The PDK used here is ASAP7 with modified .lib files: the timing, capacitance and power values were changed, while the .lef, .gds and wire RC files are unchanged. All results below are for the modified .lib, and differ from what the original PDK gives.

## config.mk

```make
export PLATFORM = asap7
export DESIGN_NAME = oipuf_multi_eval
export DESIGN_NICKNAME = d
export VERILOG_FILES = /design/src/rtl/oipuf_multi_eval.sv
export SDC_FILE = /design/constraint.sdc
export NUM_CORES = 1
export LEC_CHECK = 0
export ABC_CLOCK_PERIOD_IN_PS = 330
export BUFFER_PORTS_ARGS = -buffer_cell BUFx4_ASAP7_75t_R
export CORE_AREA = 3 3 14 14.2
export CORNER = TC
export CTS_BUF_LIST = BUFx4_ASAP7_75t_R
export CTS_CLUSTER_SIZE = 8
export DETAILED_ROUTE_END_ITERATION = 10
export DIE_AREA = 0 0 17 17.2
export PLACE_DENSITY = 0.84
export RECOVER_POWER = 25
export SKIP_CTS_REPAIR_TIMING = 1
export SLEW_MARGIN = 25
export SYNTH_ARGS = -nofsm -noshare
export SYNTH_HDL_FRONTEND = slang
export SYNTH_SLANG_ARGS = --single-unit
export TC_NLDM_LIB_FILES = /design/modified/asap7sc7p5t_AO_RVT_TT_nldm_211120.lib /design/modified/asap7sc7p5t_INVBUF_RVT_TT_nldm_220122.lib /design/modified/asap7sc7p5t_OA_RVT_TT_nldm_211120.lib /design/modified/asap7sc7p5t_SIMPLE_RVT_TT_nldm_211120.lib /design/modified/asap7sc7p5t_SEQ_RVT_TT_nldm_220123.lib
export TNS_END_PERCENT = 20
```

## constraint.sdc

```tcl
# times in ps, capacitances in fF
create_clock -name clk -period 330 [get_ports clk]
set_clock_uncertainty 10 [all_clocks]
set_input_delay 66 -clock clk [delete_from_list [all_inputs] [get_ports clk]]
set_output_delay 66 -clock clk [all_outputs]
set_load 5 [all_outputs]
```

## src/rtl/oipuf_multi_eval.sv

```systemverilog
// Majority-vote controller: one challenge in flight; the response is valid NEVAL*(RELAX_CYC+SETTLE_CYC)+1 edges after accept and held until rsp_ready.
// Define OIPUF_STAB_MASK_EN to exclude unstable lines from rsp_xor.
module oipuf_multi_eval #(
  parameter int TW         = 4,
  parameter int ST         = 64,
  parameter int NEVAL      = 5,
  parameter int RELAX_CYC  = 2,
  parameter int SETTLE_CYC = 3
) (
  input  logic          clk,
  input  logic          rst_n,
  input  logic          req_valid,
  output logic          req_ready,
  input  logic [ST-1:0] req_chal,
  output logic          trig,
  output logic [ST-1:0] puf_chal,
  input  logic [TW-1:0] puf_resp,
  input  logic [TW-1:0] puf_stable,
  output logic          rsp_valid,
  input  logic          rsp_ready,
  output logic [TW-1:0] rsp_bits,
  output logic          rsp_xor,
  output logic [TW-1:0] rsp_unstable
);

  localparam int OW   = $clog2(NEVAL + 1);
  localparam int CMAX = (RELAX_CYC > SETTLE_CYC) ? RELAX_CYC : SETTLE_CYC;
  localparam int CW   = $clog2(CMAX + 1);
  localparam logic [OW-1:0] NEVAL_W = OW'(NEVAL);

  typedef enum logic [2:0] {IDLE, RELAX, FIRE, VOTE, DONE} state_t;

  state_t        state, state_nxt;
  logic [CW-1:0] cnt;
  logic [OW-1:0] eval_cnt;
  logic [OW-1:0] ones [TW];
  logic [TW-1:0] bad;
  logic          relax_last, fire_last, eval_last;
  logic [TW-1:0] vote_bits, vote_unst;
  logic          vote_xor;

  assign relax_last = (cnt == CW'(RELAX_CYC - 1));
  assign fire_last  = (cnt == CW'(SETTLE_CYC - 1));
  assign eval_last  = (eval_cnt == OW'(NEVAL - 1));

  assign req_ready = (state == IDLE);
  assign trig      = (state == FIRE);
  assign rsp_valid = (state == DONE);

  always_ff @(posedge clk) begin
    if (!rst_n) state <= IDLE;
    else        state <= state_nxt;
  end

  always_comb begin
    state_nxt = state;
    case (state)
      IDLE:  if (req_valid) state_nxt = RELAX;
      RELAX: if (relax_last) state_nxt = FIRE;
      FIRE:  if (fire_last) state_nxt = eval_last ? VOTE : RELAX;
      VOTE:  state_nxt = DONE;
      DONE:  if (rsp_ready) state_nxt = IDLE;
      default: state_nxt = IDLE;
    endcase
  end

  // A line is unstable if it ever flagged itself or its samples disagreed.
  always_comb begin
    vote_bits = '0;
    vote_unst = '0;
    for (int i = 0; i < TW; i++) begin
      vote_bits[i] = (2 * int'(ones[i])) > NEVAL;
      vote_unst[i] = bad[i] || ((ones[i] != '0) && (ones[i] != NEVAL_W));
    end
  end

`ifdef OIPUF_STAB_MASK_EN
  assign vote_xor = ^(vote_bits & ~vote_unst);
`else
  assign vote_xor = ^vote_bits;
`endif

  always_ff @(posedge clk) begin
    if (!rst_n) begin
      puf_chal     <= '0;
      cnt          <= '0;
      eval_cnt     <= '0;
      bad          <= '0;
      rsp_bits     <= '0;
      rsp_unstable <= '0;
      rsp_xor      <= 1'b0;
      for (int i = 0; i < TW; i++) ones[i] <= '0;
    end else begin
      case (state)
        IDLE: begin
          if (req_valid) begin
            puf_chal <= req_chal;
            cnt      <= '0;
            eval_cnt <= '0;
            bad      <= '0;
            for (int i = 0; i < TW; i++) ones[i] <= '0;
          end
        end
        RELAX: cnt <= relax_last ? '0 : cnt + CW'(1);
        FIRE: begin
          cnt <= fire_last ? '0 : cnt + CW'(1);
          if (fire_last) begin
            eval_cnt <= eval_cnt + OW'(1);
            for (int i = 0; i < TW; i++) begin
              if (puf_resp[i] && (ones[i] != NEVAL_W)) ones[i] <= ones[i] + OW'(1);
              if (!puf_stable[i]) bad[i] <= 1'b1;
            end
          end
        end
        VOTE: begin
          rsp_bits     <= vote_bits;
          rsp_unstable <= vote_unst;
          rsp_xor      <= vote_xor;
        end
        default: ;
      endcase
    end
  end

endmodule

```

## asap7_excerpts/config.mk

```make
# Excerpt of asap7/config.mk
# The design's config.mk overrides what is set with ?=.
export DONT_USE_CELLS          = *x1p*_ASAP7* *xp*_ASAP7*
export DONT_USE_CELLS          += SDF* ICG*
export PLACE_DENSITY ?= 0.60
export MIN_ROUTING_LAYER       ?= M2
export MIN_CLK_ROUTING_LAYER   ?= M4
export MAX_ROUTING_LAYER       ?= M7
```

## asap7_excerpts/tech.lef

```lef
# Excerpt of asap7/lef/asap7_tech_1x_201209.lef
LAYER M1
  TYPE ROUTING ;
  DIRECTION VERTICAL ;
  PITCH 0.036 ;
  WIDTH 0.018 ;
END M1
LAYER M2
  TYPE ROUTING ;
  DIRECTION HORIZONTAL ;
  WIDTH 0.018 ;
  PITCH 0.045 0.036 ;
END M2
LAYER M3
  TYPE ROUTING ;
  DIRECTION VERTICAL ;
  PITCH 0.036 ;
  WIDTH 0.018 ;
END M3
LAYER M4
  TYPE ROUTING ;
  DIRECTION HORIZONTAL ;
  PITCH 0.048 ;
  WIDTH 0.024 ;
END M4
LAYER M5
  TYPE ROUTING ;
  DIRECTION VERTICAL ;
  PITCH 0.048 ;
  WIDTH 0.024 ;
END M5
LAYER M6
  TYPE ROUTING ;
  DIRECTION HORIZONTAL ;
  PITCH 0.064 ;
  WIDTH 0.032 ;
END M6
LAYER M7
  TYPE ROUTING ;
  DIRECTION VERTICAL ;
  PITCH 0.064 ;
  WIDTH 0.032 ;
  TYPE ROUTING ;
  DIRECTION VERTICAL ;
END M7
# Excerpt of asap7/lef/asap7sc7p5t_28_R_1x_220121a.lef
SITE asap7sc7p5t
  CLASS CORE ;
  SIZE 0.054 BY 0.270 ;
END asap7sc7p5t
```

## asap7_excerpts/setRC.tcl

```tcl
# Excerpt of asap7/setRC.tcl
# kohm/um and fF/um, for estimates until the routed wires are extracted.
set_layer_rc -layer M2 -resistance 4.62311E-02 -capacitance 1.84542E-01
set_layer_rc -layer M3 -resistance 3.63251E-02 -capacitance 1.53955E-01
set_layer_rc -layer M4 -resistance 2.03083E-02 -capacitance 1.89434E-01
set_layer_rc -layer M5 -resistance 1.93005E-02 -capacitance 1.71593E-01
set_layer_rc -layer M6 -resistance 1.18619E-02 -capacitance 1.76146E-01
set_layer_rc -layer M7 -resistance 1.25311E-02 -capacitance 1.47030E-01
set_wire_rc -signal -resistance 3.23151E-02 -capacitance 1.73323E-01
set_wire_rc -clock -resistance 5.13971E-02 -capacitance 1.44549E-01
```

## asap7_excerpts/modified/cells.lib

```liberty
/* Modified .lib (not the original ASAP7 values) */
/* An excerpt, not the whole library; the values are the modified ones that the flow read. Cells:
   for some kinds of gate, the type with the most instances after synthesis of the first run. Some
   cells of the worst setup path after layout of the first run are included. Some of that path's
   arcs have their delay table, with only the index points near the path's slews and loads. Further
   tables are examples, with their first few index points only. All files have the units and
   conditions of the first. Other cells, attributes and tables are omitted. */
/* /design/modified/asap7sc7p5t_AO_RVT_TT_nldm_211120.lib (modified) */
library (asap7sc7p5t_AO_RVT_TT_nldm_211120) {
  delay_model : table_lookup;
  capacitive_load_unit (1,ff);
  leakage_power_unit : "1pW";
  time_unit : "1ps";
  voltage_unit : "1V";
  nom_voltage : 0.7;
  lu_table_template (delay_template_7x7_x1) {
    variable_1 : input_net_transition;
    variable_2 : total_output_net_capacitance;
  }
  power_lut_template (power_template_7x7_x1) {
    variable_1 : input_transition_time;
    variable_2 : total_output_net_capacitance;
  }
  cell (AO22x1_ASAP7_75t_R) {
    area : 0.13122;
    leakage_power () {
      value : 76.7725;
    }
    pin (Y) {
      direction : output;
      function : "(A1 * A2) + (B1 * B2)";
      max_capacitance : 46.08;
      timing () {
        related_pin : "A1";
        timing_sense : positive_unate;
        timing_type : combinational;
        cell_rise (delay_template_7x7_x1) {
          index_1 ("5, 10");
          index_2 ("0.72, 1.44, 2.88");
          values ( \
            "13.8226, 16.183, 20.3055", \
            "14.6013, 16.96, 21.0825" \
          );
        }
      }
      internal_power () {
        related_pin : "B2";
        when : "(!A1 * !A2 * B1)";
        rise_power (power_template_7x7_x1) {
          index_1 ("5, 10");
          index_2 ("0.72, 1.44, 2.88");
          values ( \
            "0.170148, 0.177122, 0.183721", \
            "0.165509, 0.17177, 0.178517" \
          );
        }
      }
    }
    pin (A1) {
      direction : input;
      capacitance : 0.399416;
    }
    pin (A2) {
      direction : input;
      capacitance : 0.437176;
    }
    pin (B1) {
      direction : input;
      capacitance : 0.424717;
    }
    pin (B2) {
      direction : input;
      capacitance : 0.453083;
    }
  }
}
/* /design/modified/asap7sc7p5t_INVBUF_RVT_TT_nldm_220122.lib (modified) */
library (asap7sc7p5t_INVBUF_RVT_TT_nldm_211120) {
  lu_table_template (delay_template_7x7_x1) {
    variable_1 : input_net_transition;
    variable_2 : total_output_net_capacitance;
  }
  power_lut_template (power_template_7x7_x1) {
    variable_1 : input_transition_time;
    variable_2 : total_output_net_capacitance;
  }
  cell (BUFx2_ASAP7_75t_R) {
    area : 0.0729;
    leakage_power () {
      value : 137.79;
    }
    pin (Y) {
      direction : output;
      function : "A";
      max_capacitance : 92.16;
    }
    pin (A) {
      direction : input;
      capacitance : 0.614421;
    }
  }
  cell (BUFx4_ASAP7_75t_R) {
    area : 0.10206;
    pin (Y) {
      direction : output;
      function : "A";
      max_capacitance : 184.32;
      timing () {
        related_pin : "A";
        timing_sense : positive_unate;
        timing_type : combinational;
        cell_rise (delay_template_7x7_x1) {
          index_1 ("10, 20");
          index_2 ("2.88, 5.76, 11.52");
          values ( \
            "16.5157, 19.111, 23.2926", \
            "18.8351, 21.3105, 25.5441" \
          );
        }
      }
    }
    pin (A) {
      direction : input;
      capacitance : 0.619564;
    }
  }
  cell (INVx1_ASAP7_75t_R) {
    area : 0.04374;
    leakage_power () {
      value : 41.9502;
    }
    pin (Y) {
      direction : output;
      function : "!A";
      max_capacitance : 46.08;
      timing () {
        related_pin : "A";
        timing_sense : negative_unate;
        timing_type : combinational;
        cell_rise (delay_template_7x7_x1) {
          index_1 ("5, 10, 20");
          index_2 ("0.72, 1.44, 2.88");
          values ( \
            "6.42365, 9.15236, 14.4852", \
            "8.0904, 10.8028, 16.101", \
            "10.7817, 14.1998, 19.6831" \
          );
        }
      }
      internal_power () {
        related_pin : "A";
        rise_power (power_template_7x7_x1) {
          index_1 ("5, 10, 20");
          index_2 ("0.72, 1.44");
          values ( \
            "0.149538, 0.153451", \
            "0.142972, 0.146663", \
            "0.140669, 0.143002" \
          );
        }
      }
    }
    pin (A) {
      direction : input;
      capacitance : 0.539337;
    }
  }
}
/* /design/modified/asap7sc7p5t_OA_RVT_TT_nldm_211120.lib (modified) */
library (asap7sc7p5t_OA_RVT_TT_nldm_211120) {
  lu_table_template (delay_template_7x7_x1) {
    variable_1 : input_net_transition;
    variable_2 : total_output_net_capacitance;
  }
  cell (OA211x2_ASAP7_75t_R) {
    area : 0.11664;
    leakage_power () {
      value : 139.432;
    }
    pin (Y) {
      direction : output;
      function : "(A1 * B * C) + (A2 * B * C)";
      max_capacitance : 92.16;
      timing () {
        related_pin : "A1";
        timing_sense : positive_unate;
        timing_type : combinational;
        cell_rise (delay_template_7x7_x1) {
          index_1 ("5, 10");
          index_2 ("1.44, 2.88, 5.76");
          values ( \
            "17.453, 20.2305, 24.8679", \
            "18.3877, 21.1688, 25.8007" \
          );
        }
      }
    }
    pin (A1) {
      direction : input;
      capacitance : 0.414878;
    }
    pin (A2) {
      direction : input;
      capacitance : 0.439372;
    }
    pin (B) {
      direction : input;
      capacitance : 0.33474;
    }
    pin (C) {
      direction : input;
      capacitance : 0.343786;
    }
  }
}
/* /design/modified/asap7sc7p5t_SIMPLE_RVT_TT_nldm_211120.lib (modified) */
library (asap7sc7p5t_SIMPLE_RVT_TT_nldm_211120) {
  lu_table_template (delay_template_7x7_x1) {
    variable_1 : input_net_transition;
    variable_2 : total_output_net_capacitance;
  }
  cell (AND2x2_ASAP7_75t_R) {
    area : 0.08748;
    pin (Y) {
      direction : output;
      function : "(A * B)";
      max_capacitance : 92.16;
      timing () {
        related_pin : "B";
        timing_sense : positive_unate;
        timing_type : combinational;
        cell_rise (delay_template_7x7_x1) {
          index_1 ("10, 20, 40");
          index_2 ("1.44, 2.88, 5.76");
          values ( \
            "21.042, 24.6474, 30.9179", \
            "24.0901, 27.6689, 33.958", \
            "29.1856, 32.8519, 39.2134" \
          );
        }
      }
    }
    pin (A) {
      direction : input;
      capacitance : 0.425327;
    }
    pin (B) {
      direction : input;
      capacitance : 0.463163;
    }
  }
  cell (AND2x4_ASAP7_75t_R) {
    area : 0.1458;
    pin (Y) {
      direction : output;
      function : "(A * B)";
      max_capacitance : 184.32;
      timing () {
        related_pin : "B";
        timing_sense : positive_unate;
        timing_type : combinational;
        cell_rise (delay_template_7x7_x1) {
          index_1 ("40, 80, 160");
          index_2 ("2.88, 5.76, 11.52");
          values ( \
            "28.2726, 31.9331, 38.3142", \
            "34.775, 38.4717, 44.768", \
            "43.2358, 47.1337, 53.5716" \
          );
        }
      }
    }
    pin (A) {
      direction : input;
      capacitance : 0.900082;
    }
    pin (B) {
      direction : input;
      capacitance : 0.868047;
    }
  }
  cell (AND3x1_ASAP7_75t_R) {
    area : 0.08748;
    leakage_power () {
      value : 97.7372;
    }
    pin (Y) {
      direction : output;
      function : "(A * B * C)";
      max_capacitance : 46.08;
    }
    pin (A) {
      direction : input;
      capacitance : 0.518984;
    }
    pin (B) {
      direction : input;
      capacitance : 0.486653;
    }
    pin (C) {
      direction : input;
      capacitance : 0.486015;
    }
  }
  cell (NAND2x1_ASAP7_75t_R) {
    area : 0.08748;
    leakage_power () {
      value : 110.395;
    }
    pin (Y) {
      direction : output;
      function : "(!A) + (!B)";
      max_capacitance : 46.08;
      timing () {
        related_pin : "A";
        timing_sense : negative_unate;
        timing_type : combinational;
        cell_rise (delay_template_7x7_x1) {
          index_1 ("5, 10, 20");
          index_2 ("0.72, 1.44, 2.88");
          values ( \
            "10.6884, 13.7415, 19.6965", \
            "12.4553, 15.6086, 21.5437", \
            "16.2232, 19.3171, 25.3257" \
          );
        }
      }
    }
    pin (A) {
      direction : input;
      capacitance : 0.871361;
    }
    pin (B) {
      direction : input;
      capacitance : 0.871491;
    }
  }
  cell (NOR2x1_ASAP7_75t_R) {
    area : 0.08748;
    leakage_power () {
      value : 86.1659;
    }
    pin (Y) {
      direction : output;
      function : "(!A * !B)";
      max_capacitance : 46.08;
      timing () {
        related_pin : "A";
        timing_sense : negative_unate;
        timing_type : combinational;
        cell_rise (delay_template_7x7_x1) {
          index_1 ("5, 10");
          index_2 ("0.72, 1.44, 2.88");
          values ( \
            "8.73638, 11.3774, 16.5801", \
            "10.1517, 12.8136, 18.0434" \
          );
        }
      }
    }
    pin (A) {
      direction : input;
      capacitance : 1.28174;
    }
    pin (B) {
      direction : input;
      capacitance : 1.30199;
    }
  }
  cell (OR3x1_ASAP7_75t_R) {
    area : 0.08748;
    leakage_power () {
      value : 55.3204;
    }
    pin (Y) {
      direction : output;
      function : "(A) + (B) + (C)";
      max_capacitance : 46.08;
      timing () {
        related_pin : "A";
        timing_sense : positive_unate;
        timing_type : combinational;
        cell_rise (delay_template_7x7_x1) {
          index_1 ("5, 10, 20");
          index_2 ("0.72, 1.44, 2.88");
          values ( \
            "8.91415, 10.9645, 14.8611", \
            "10.0369, 12.0834, 15.9861", \
            "11.9631, 14.0146, 17.9216" \
          );
        }
      }
    }
    pin (A) {
      direction : input;
      capacitance : 0.63883;
    }
    pin (B) {
      direction : input;
      capacitance : 0.597307;
    }
    pin (C) {
      direction : input;
      capacitance : 0.597616;
    }
  }
  cell (XOR2x2_ASAP7_75t_R) {
    area : 0.16038;
    leakage_power () {
      value : 169.899;
    }
    pin (Y) {
      direction : output;
      function : "(A * !B) + (!A * B)";
      max_capacitance : 92.16;
      timing () {
        related_pin : "A";
        timing_sense : positive_unate;
        timing_type : combinational;
        when : "!B";
        cell_rise (delay_template_7x7_x1) {
          index_1 ("5, 10");
          index_2 ("1.44, 2.88, 5.76");
          values ( \
            "21.2775, 24.8861, 31.0706", \
            "22.3918, 25.9979, 32.1823" \
          );
        }
      }
    }
    pin (A) {
      direction : input;
      capacitance : 1.05896;
    }
    pin (B) {
      direction : input;
      capacitance : 1.11784;
    }
  }
}
/* /design/modified/asap7sc7p5t_SEQ_RVT_TT_nldm_220123.lib (modified) */
library (asap7sc7p5t_SEQ_RVT_TT_nldm_220123) {
  lu_table_template (delay_template_7x7) {
    variable_1 : input_net_transition;
    variable_2 : total_output_net_capacitance;
  }
  power_lut_template (passive_power_template_7x1) {
    variable_1 : input_transition_time;
  }
  cell (DFFHQNx1_ASAP7_75t_R) {
    area : 0.2916;
    leakage_power () {
      value : 259.603;
    }
    pin (QN) {
      direction : output;
      function : "IQN";
      max_capacitance : 46.08;
      timing () {
        related_pin : "CLK";
        timing_sense : non_unate;
        timing_type : rising_edge;
        cell_rise (delay_template_7x7) {
          index_1 ("5, 10, 20");
          index_2 ("5.76, 11.52");
          values ( \
            "74.4625, 98.5699", \
            "76.2283, 100.336", \
            "79.5534, 103.661" \
          );
        }
      }
    }
    pin (CLK) {
      direction : input;
      capacitance : 0.450999;
      internal_power () {
        when : "(!D * !QN)";
        fall_power (passive_power_template_7x1) {
          index_1 ("5, 10, 20");
          values ( \
            "0.694343, 0.69019, 0.683052" \
          );
        }
      }
    }
    pin (D) {
      direction : input;
      capacitance : 0.530881;
    }
    ff (IQN,IQNN) {
      clocked_on : "CLK";
      next_state : "!D";
    }
  }
}
```

(results with the modified .lib)
; Word-level counts from Yosys, hierarchy flattened
; Memory sizes are Yosys's and may differ from the RTL's.
; Cells that the tools add are included.
[word_totals]
ff_bits = 85
mem_bits_rw = 12
output_inout_bits = 76
wordCells = 130
mem_count = 1
[memory_table]
columns = name, words, width, read_ports, rd_ports_with_merged_regs, wr, line_no
row1 = ones, 4, 3, 4, 0, 4, 36  ; logic [OW-1:0] ones [TW];
[classes]
addsub = 6
order_cmp = 4
eq_ne = 19
n_mux = 53
n_bitwise = 8
reduce_logical = 28
[ops]
columns = op, n
row1 = $mux 3, 14
row2 = $mux 1, 29
row3 = $reduce_and 4->1, 5
row4 = $gt 4x3->1 const B, 4
row5 = $add 3x1->3 const B, 5
row6 = $pmux 3 s5, 1
row7 = $reduce_bool 3->1, 5
row8 = $ne 2x2->1 const B, 6
row9 = $ne 3x3->1 const B, 4
row10 = $logic_and 1x1->1, 8
row11 = $mux 2, 4
row12 = $mux 4, 2
row13 = $or 1x1->1, 8
row14 = $pmux 4 s2, 1
row15 = $eq 3x2->1 const B, 2
row16 = $eq 3x3->1 const B, 2
row17 = $pmux 2 s3, 1
row18 = $pmux 3 s2, 1
row19 = $logic_or 1x1->1, 4
row20 = $ne 2x1->1 const B, 2
row21 = $reduce_and 2->1, 2
row22 = $reduce_xor 4->1, 1
row23 = $eq 3x1->1 const B, 1
row24 = $logic_not 3->1, 1
row25 = 5 further kinds, 5

; Longest topological paths before layout
; Gate-level depths: netlist of the first run.
[depth]
depth_word = 8
ltp_mapped = 7

; Worst setup path after synthesis of the first run
; No wires, ideal clock.
[synth_path]
kind = register -> register
from = register state[1]
to = memory ones[0][1] (netlist bit)
setup_ps = 13.6
arrival_time_ps = 203.0
slack_ps = 103.4
path_stages_with_launch = 6
path_buffers = 1
synth_period_minus_slack_ps = 226.6
cell_sequence = DFFHQNx1 -> INVx1 -> AND4x1 -> BUFx3 -> AND5x1 -> AO211x2
[synth_rtl]
columns = element, line_no
row1 = from (decl), 33  ; state_t state, state_nxt;
row2 = from (signal assigned), 52  ; else state <= state_nxt;
row3 = to (decl), 36

; Worst setup path in the final report of the first run
[layout_path]
from = register state[0]
to = output port trig
[layout_via]
elab_chain_len = 1
[layout_lines]
columns = element, line_no
row1 = $eq 3x2->1, 47  ; assign trig = (state == FIRE);
row2 = to (decl), 15  ; output logic trig,
; No other way between the ends.

; Use of the excerpt's cells after synthesis of the first run
[synth_cell_usage]
columns = cell, n, area_um2
row1 = INVx1, 100, 4.374
row2 = DFFHQNx1, 97, 28.285
row3 = AO22x1, 64, 8.398
row4 = BUFx2, 32, 2.333
row5 = OA211x2, 12, 1.400
row6 = AND3x1, 9, 0.787
row7 = NAND2x1, 9, 0.787
row8 = OR3x1, 9, 0.787
row9 = AND2x2, 8, 0.700
row10 = NOR2x1, 7, 0.612
row11 = XOR2x2, 6, 0.962
row12 = AND2x4, 1, 0.146
row13 = other types (21), 80, 9.579
row14 = all cells, 434, 59.151

; Cell delays on the worst setup path of the routed design of the first run
; Extracted parasitics: loads include the wires, and delays are computed at the effective capacitance, not at the whole load.
[layout_path_start]
kind = register -> output
launch_clk_at_ps = 41.8
[layout_path_arcs]
columns = cell, pins, edge_in_out, input_wire_delay_ps, in_slew_ps, load_cap_fF, cell_delay_ps, t_out_ps
row1 = DFFHQNx1, CLK to QN, rise to rise, 0.0, 17.9, 6.83, 83.1, 124.9
row2 = AND2x4, B to Y, rise to rise, 0.6, 73.2, 6.62, 38.0, 163.5
row3 = AND2x2, B to Y, rise to rise, 0.9, 21.6, 2.17, 26.3, 190.7
row4 = BUFx4, A to Y, rise to rise, 0.1, 15.9, 5.36, 19.7, 210.5
[layout_capture]
arrival_time_ps = 211.2
t_required_ps = 254.0
slack_ps = 42.8

(results with the modified .lib)
==> results.toml, run 1 <==
[floorplanning]
die_x_um = 17
core_um2 = 118
die_h_um = 17.2
pin_count = 152
fp-row-count = 40
die_area_um2 = 292
start_util_pct = 50.0

[power_and_ir_drop]
p_per_area_nw_per_um2 = 14400
vdd_drop_max_mv = 8.21
p_leak_nw = 69.1

[logic_synthesis]
async_flop_share_pct = 0
synth-main-ff-cell = "DFFHQNx1"
synth.distinct_cells = 33
avgSynthCellArea_um2 = 0.136
syn_area_um2 = 59.2
yosysSeqAreaShare_pct = 47.8
yosys_warnings = 1
syn_nets = 510
synth_cells = 434
synth-seq-cells = 97

[job]
cap_violations = 0

[clock_network]
cts.clk_slew.worst_paths_ps = 18
clockRootBuffer = "BUFx4"
clock_latency_ps = 42
cts_buffers = 9
cts.sinks = 97
cts.path.max_buffers = 2
htree_levels = 3
cts_tree = "done"

[timing]
setup_violations = 0
fin_crit_ps = 287
hold_viol = 0
tightestPinTransition_ps = 120
slew_viol_final = 0
finalCritPeriodShare_pct = 87.0
tns_ps = 0
slew-limit-headroom_pct = 62.6
rsz0062_at_grt = "no"
max_freq_mhz = 3480

[setup_path]
cpPeakStageDelay_ps = 83
worstSetupStartpointType = "flip-flop"
crit_buf_inv = 1
path_max_fanout = 10
cp.required_ps = 254
crit_family = "flip-flops"
crit_type = "flip-flop to output port"
cp.arrival_ps = 211
cp_cell_sequence = "AND2x4, AND2x2, BUFx4"
worst_path_max_delay_cell = "DFFHQNx1"
endpoint_kind = "output port"

[global_routing]
grt_max_degree = 66
groute.usage.overall_pct = 6.25
grt_first_pass_wirelength_mm = 2.30
grt_pass1_vias = 4082
m4_usage_pct = 4.01
grt-busiest-layer = "M2"
m3_usage_pct = 9.82
grt_overflow = 0
grtUsagem2_pct = 13.5

[layout]
drive_gt1_share_pct = 38.1
area_delta_synth_final_pct = 28.9
fin_nets = 640
final_cells = 649
design_area_um2 = 76.3
diodes = 0
seq_area_um2 = 28.3
multi_input_area_um2 = 23.7
n_fill_cell = 571

[routing]
viasPerCell = 6.72
wl_per_cell_um = 2.38
vias = 4363
antenna_left = 0
drc = 0
drt_pass1_iterations = 4
drt_iter0_drc = 132
postRouteWirelength_mm = 1.54

[outcome]
status = "finished clean"

[place]
placed_cell_area_um2 = 74.5
dp_cells = 633
port_buffers = 151
place.gp.congestion = 0.518
dp_hpwl_mm = 1.25

[hold_path]
worstHoldPathType = "primary input to flip-flop"
final cells by class:
type	instances	share of cell area [%]
flip-flops and latches	97	37.1
clock buffers	9	1.20
multi-input cells	201	31.1
repair buffers	155	20.7
inverters	100	5.74
clock inverters	7	1.07
well taps	80	3.06
logic make-up after synthesis:
family,after synthesis,share of synthesized area (%)
buffers and inverters,136,12.1
AO/OA/AOI/OAI,121,26.2
flip-flops,97,47.8
AND/OR/NAND/NOR,73,12.0
XOR/XNOR,7,1.90
state kept, by name (all words and copies together) (netlist names):
| name | count |
|---|---|
| bad | 4 |
| rsp_bits | 4 |
| cnt | 2 |
| rsp_unstable | 4 |
| state | 3 |
| eval_cnt | 3 |
| rsp_xor | 1 |
| puf_chal | 64 |
| ones | 12 |
worst paths after layout:
path / start / endpoint / slack [ps] / cells past startpoint
setup / recovery: state[0] / trig / 43 / 3
hold / removal: req_chal[36] / puf_chal[36] / 26 / 2
setup reg to reg: state[0] / ones[0][1] / 59 / 4
hold reg to reg: bad[1] / bad[1] / 39 / 1
stage by stage:
stage	utilization [%]	setup slack [ps]	hold WS, ps	power (W)
final	64.4	42.8	25.7	0.00110
after global routing	64.4	33.6	22.3	0.00113
after CTS	64.4	43.1	24.3	0.00110
after detailed placement	63.0	58.1	39.7	0.000889
after global placement	63.0	60.0	38.8	0.000886
after floorplan	-	103	37.8	0.000737
layout by cell type, fill, tap and decap left out, drive strengths merged, types with 6 or more instances in the layout:
cell,synthesis,routed
AND2,9,9
AND3,9,9
AND4,7,7
AND5,9,9
AO21,11,11
AO22,64,64
AOI21,10,10
BUF,36,164
DFFHQN,97,97
INV,100,106
NAND2,9,9
NOR2,7,7
OA211,12,12
OAI21,7,7
OR2,7,7
OR3,9,9
XOR2,6,6
per-layer routing:
metal / share of wire (%) / wire [um] / vias up
M4: 16 / 246 / 88
M1: - / - / 1722
M6: 0 / 0 / 0
M5: 9.4 / 145 / 2
M3: 38 / 584 / 284
M7: 0 / 0 / -
M2: 37 / 566 / 2267
power breakdown:
| part | internal (W) | leakage [nW] | switching (W) |
|---|---|---|---|
| sequential | 0.000498 | 24.4 | 0.0000141 |
| combinational | 0.000209 | 43.0 | 0.000151 |
| clock | 0.000108 | 1.66 | 0.000118 |
| total | 0.000815 | 69.1 | 0.000283 |
Yosys cell counts (5+ instances only):
library cell | number | area share (%)
AND3x1 | 9 | 1.3
OAI21x1 | 7 | 1.4
NOR2x1 | 7 | 1.0
BUFx2 | 32 | 3.9
OR2x2 | 7 | 1.0
INVx1 | 100 | 7.4
AND2x2 | 8 | 1.2
AO21x1 | 11 | 1.6
AOI21x1 | 10 | 2.0
DFFHQNx1 | 97 | 48
AND5x1 | 8 | 1.6
OA211x2 | 12 | 2.4
AO22x1 | 64 | 14
OR4x1 | 5 | 0.86
OR3x1 | 9 | 1.3
XOR2x2 | 6 | 1.6
AND4x1 | 7 | 1.2
NAND2x1 | 9 | 1.3
Power figures use the tool's default switching activity.
==> run 2: changes to the inputs <==
- ABC_AREA: not set -> 1
- MAX_ROUTING_LAYER: not set -> M5
(results with the modified .lib)
==> run 2 against run 1 <==
  * Total power is 17% higher
  * Design area is 0.40% higher
  * Clock power is 4% lower
  * Clock-buffer cell count did not move
  * Critical path depth increased by 1
  * Sequential share of layout area decreased by 0.15 points
  * Combinational power rose by 43%
==> results.toml, run 2 <==
[outcome]
status = "finished clean"

[power_and_ir_drop]
vdd_drop_max_mv = 9.67
intPower_w = 0.000930
p_per_area_nw_per_um2 = 16800
clkPwrFrac_pct = 17.0
switching_power_w = 0.000357
power_frac_comb_pct = 40.1
pwr-share-seq_pct = 42.9
p_leak_nw = 71.6
p_sw_share_pct = 27.7

[layout]
final_cells = 664
multi_input_area_um2 = 23.9
drive_gt1_share_pct = 41.3
final_cell_mix = "160 x BUFx4, 104 x INVx1, 97 x DFFHQNx1, 37 x AO22x2, 29 x AO22x1"
final_common_cell = "BUFx4"
diodes = 0
largest_reg_flops = 64
n_fill_cell = 599
fin_nets = 655
post-route-util_pct = 64.7
largest-register = "puf_chal"
seq_area_um2 = 28.3
reg_top3 = "puf_chal: 64 flops, ones: 12 flops"
area_delta_synth_final_pct = 29.3

[timing]
rsz0062_at_grt = "no"
slew_viol_final = 0
finalWorstSetupSlack_ps = 59.3
max_freq_mhz = 3690
holdWs_ps = 24.5
tightestPinTransition_ps = 111
setup_violations = 0
slew-limit-headroom_pct = 65.3
tns_ps = 0
hold_viol = 0
finalCritPeriodShare_pct = 82.0
fin_crit_ps = 271

[floorplanning]
die_x_um = 17
die_h_um = 17.2
fp-row-count = 40
start_util_pct = 50.0
core_um2 = 118
pin_count = 152
die_area_um2 = 292

[routing]
postRouteWirelength_mm = 1.52
antenna_left = 0
viasPerCell = 6.47
vias = 4298
drt_iter0_drc = 114
drt_pass1_iterations = 2
wl_per_cell_um = 2.28
drc = 0

[setup_path]
crit_type = "flip-flop to output port"
endpoint_kind = "output port"
cp.required_ps = 254
path_max_fanout = 5
cp.arrival_ps = 195
worstSetupStartpointType = "flip-flop"

[logic_synthesis]
ys_top_cells_by_area = "DFFHQNx1 48%, AO22x2 9.1%, INVx1 7.6%"
yosysSeqAreaShare_pct = 47.8
synth-main-ff-cell = "DFFHQNx1"
synth_most_common_cell = "INVx1"
synth_top_cells_by_count = "103 x INVx1, 97 x DFFHQNx1, 37 x AO22x2, 29 x AO22x1, 24 x OR3x1"
yosys_warnings = 1
async_flop_share_pct = 0
synth-seq-cells = 97
synth_top_area_share_pct = 47.8
yosysTopAreaCell = "DFFHQNx1"
synth.distinct_cells = 30
avgSynthCellArea_um2 = 0.137
synth_cells = 433
syn_area_um2 = 59.2
syn_nets = 509

[global_routing]
grt_overflow = 0
grt_max_degree = 56
groute.usage.overall_pct = 8.01
grt_pass1_vias = 3955
grt_first_pass_wirelength_mm = 2.26

[clock_network]
clockRootBuffer = "BUFx4"
cts.sinks = 97
cts_buffers = 9
cts.path.max_buffers = 2
clock_latency_ps = 42
cts_tree = "done"
cts.clk_slew.worst_paths_ps = 19
htree_levels = 3

[job]
cap_violations = 0

[place]
port_buffers = 151
dp_cells = 648
dp_hpwl_mm = 1.24
place.gp.congestion = 0.567
dpl_worst_slack_ps = 78.7

[hold_path]
worstHoldPathType = "primary input to flip-flop"
-- run 2: worst max-delay path, stage by stage (launching register included) --
cell and delay [ps]:
DFFHQNx1 72, INVx1 21, OR3x1 26, INVx1 13, BUFx4 20
-- run 2: metal layers --
layer | GRT usage [%] | wire length, um
M3 | 10.1 | 606
M7 | - | 0
M6 | - | 0
M4 | 3.24 | 210
M2 | 14.2 | 595
M5 | 2.86 | 102
-- run 2: cells by family (layout without fill, tap and decap cells) --
logic type	count (synthesis)	after routing	synth area share (%)
buffers and inverters	128	279	11.7
DFF	97	97	47.8
xor gates and xnor gates	8	8	2.17
and+or+nand+nor	66	66	10.4
AOI/OAI and AO/OA	134	134	28.0
-- run 2: path summary, 6_finish.rpt --
path         cells past startpoint         start  slack (ps)         endpoint
min reg2reg                      1        bad[3]          39           bad[3]
max reg2reg                      6      state[0]          74  rsp_unstable[3]
min                              2  req_chal[40]          24     puf_chal[40]
max                              4      state[0]          59        req_ready
-- run 2: cell type report --
type / instances / share of cell area [%]
Clock buffer: 9 / 1.20
Inverter: 108 / 6.28
Timing Repair Buffer: 155 / 20.7
Clock inverter: 7 / 0.666
Multi-Input combinational cell: 208 / 31.2
Sequential cell: 97 / 36.9
Tap cell: 80 / 3.05
-- run 2: through the flow --
stage / area, um2 / total power (W)
floorplan: 59.2 / 0.000904
global placement: 75.3 / 0.00109
detailed placement: 75.3 / 0.00109
CTS: 76.7 / 0.00130
global route: 76.6 / 0.00132
finish: 76.6 / 0.00129
-- run 2: power by group through the flow --
stage               Clock (W)  Sequential, W  Combinational, W
finish               0.000219       0.000552          0.000516
global route         0.000231       0.000554          0.000535
CTS                  0.000221       0.000553          0.000523
detailed placement          0       0.000568          0.000521
global placement            0       0.000568          0.000518
floorplan                   0       0.000565          0.000339
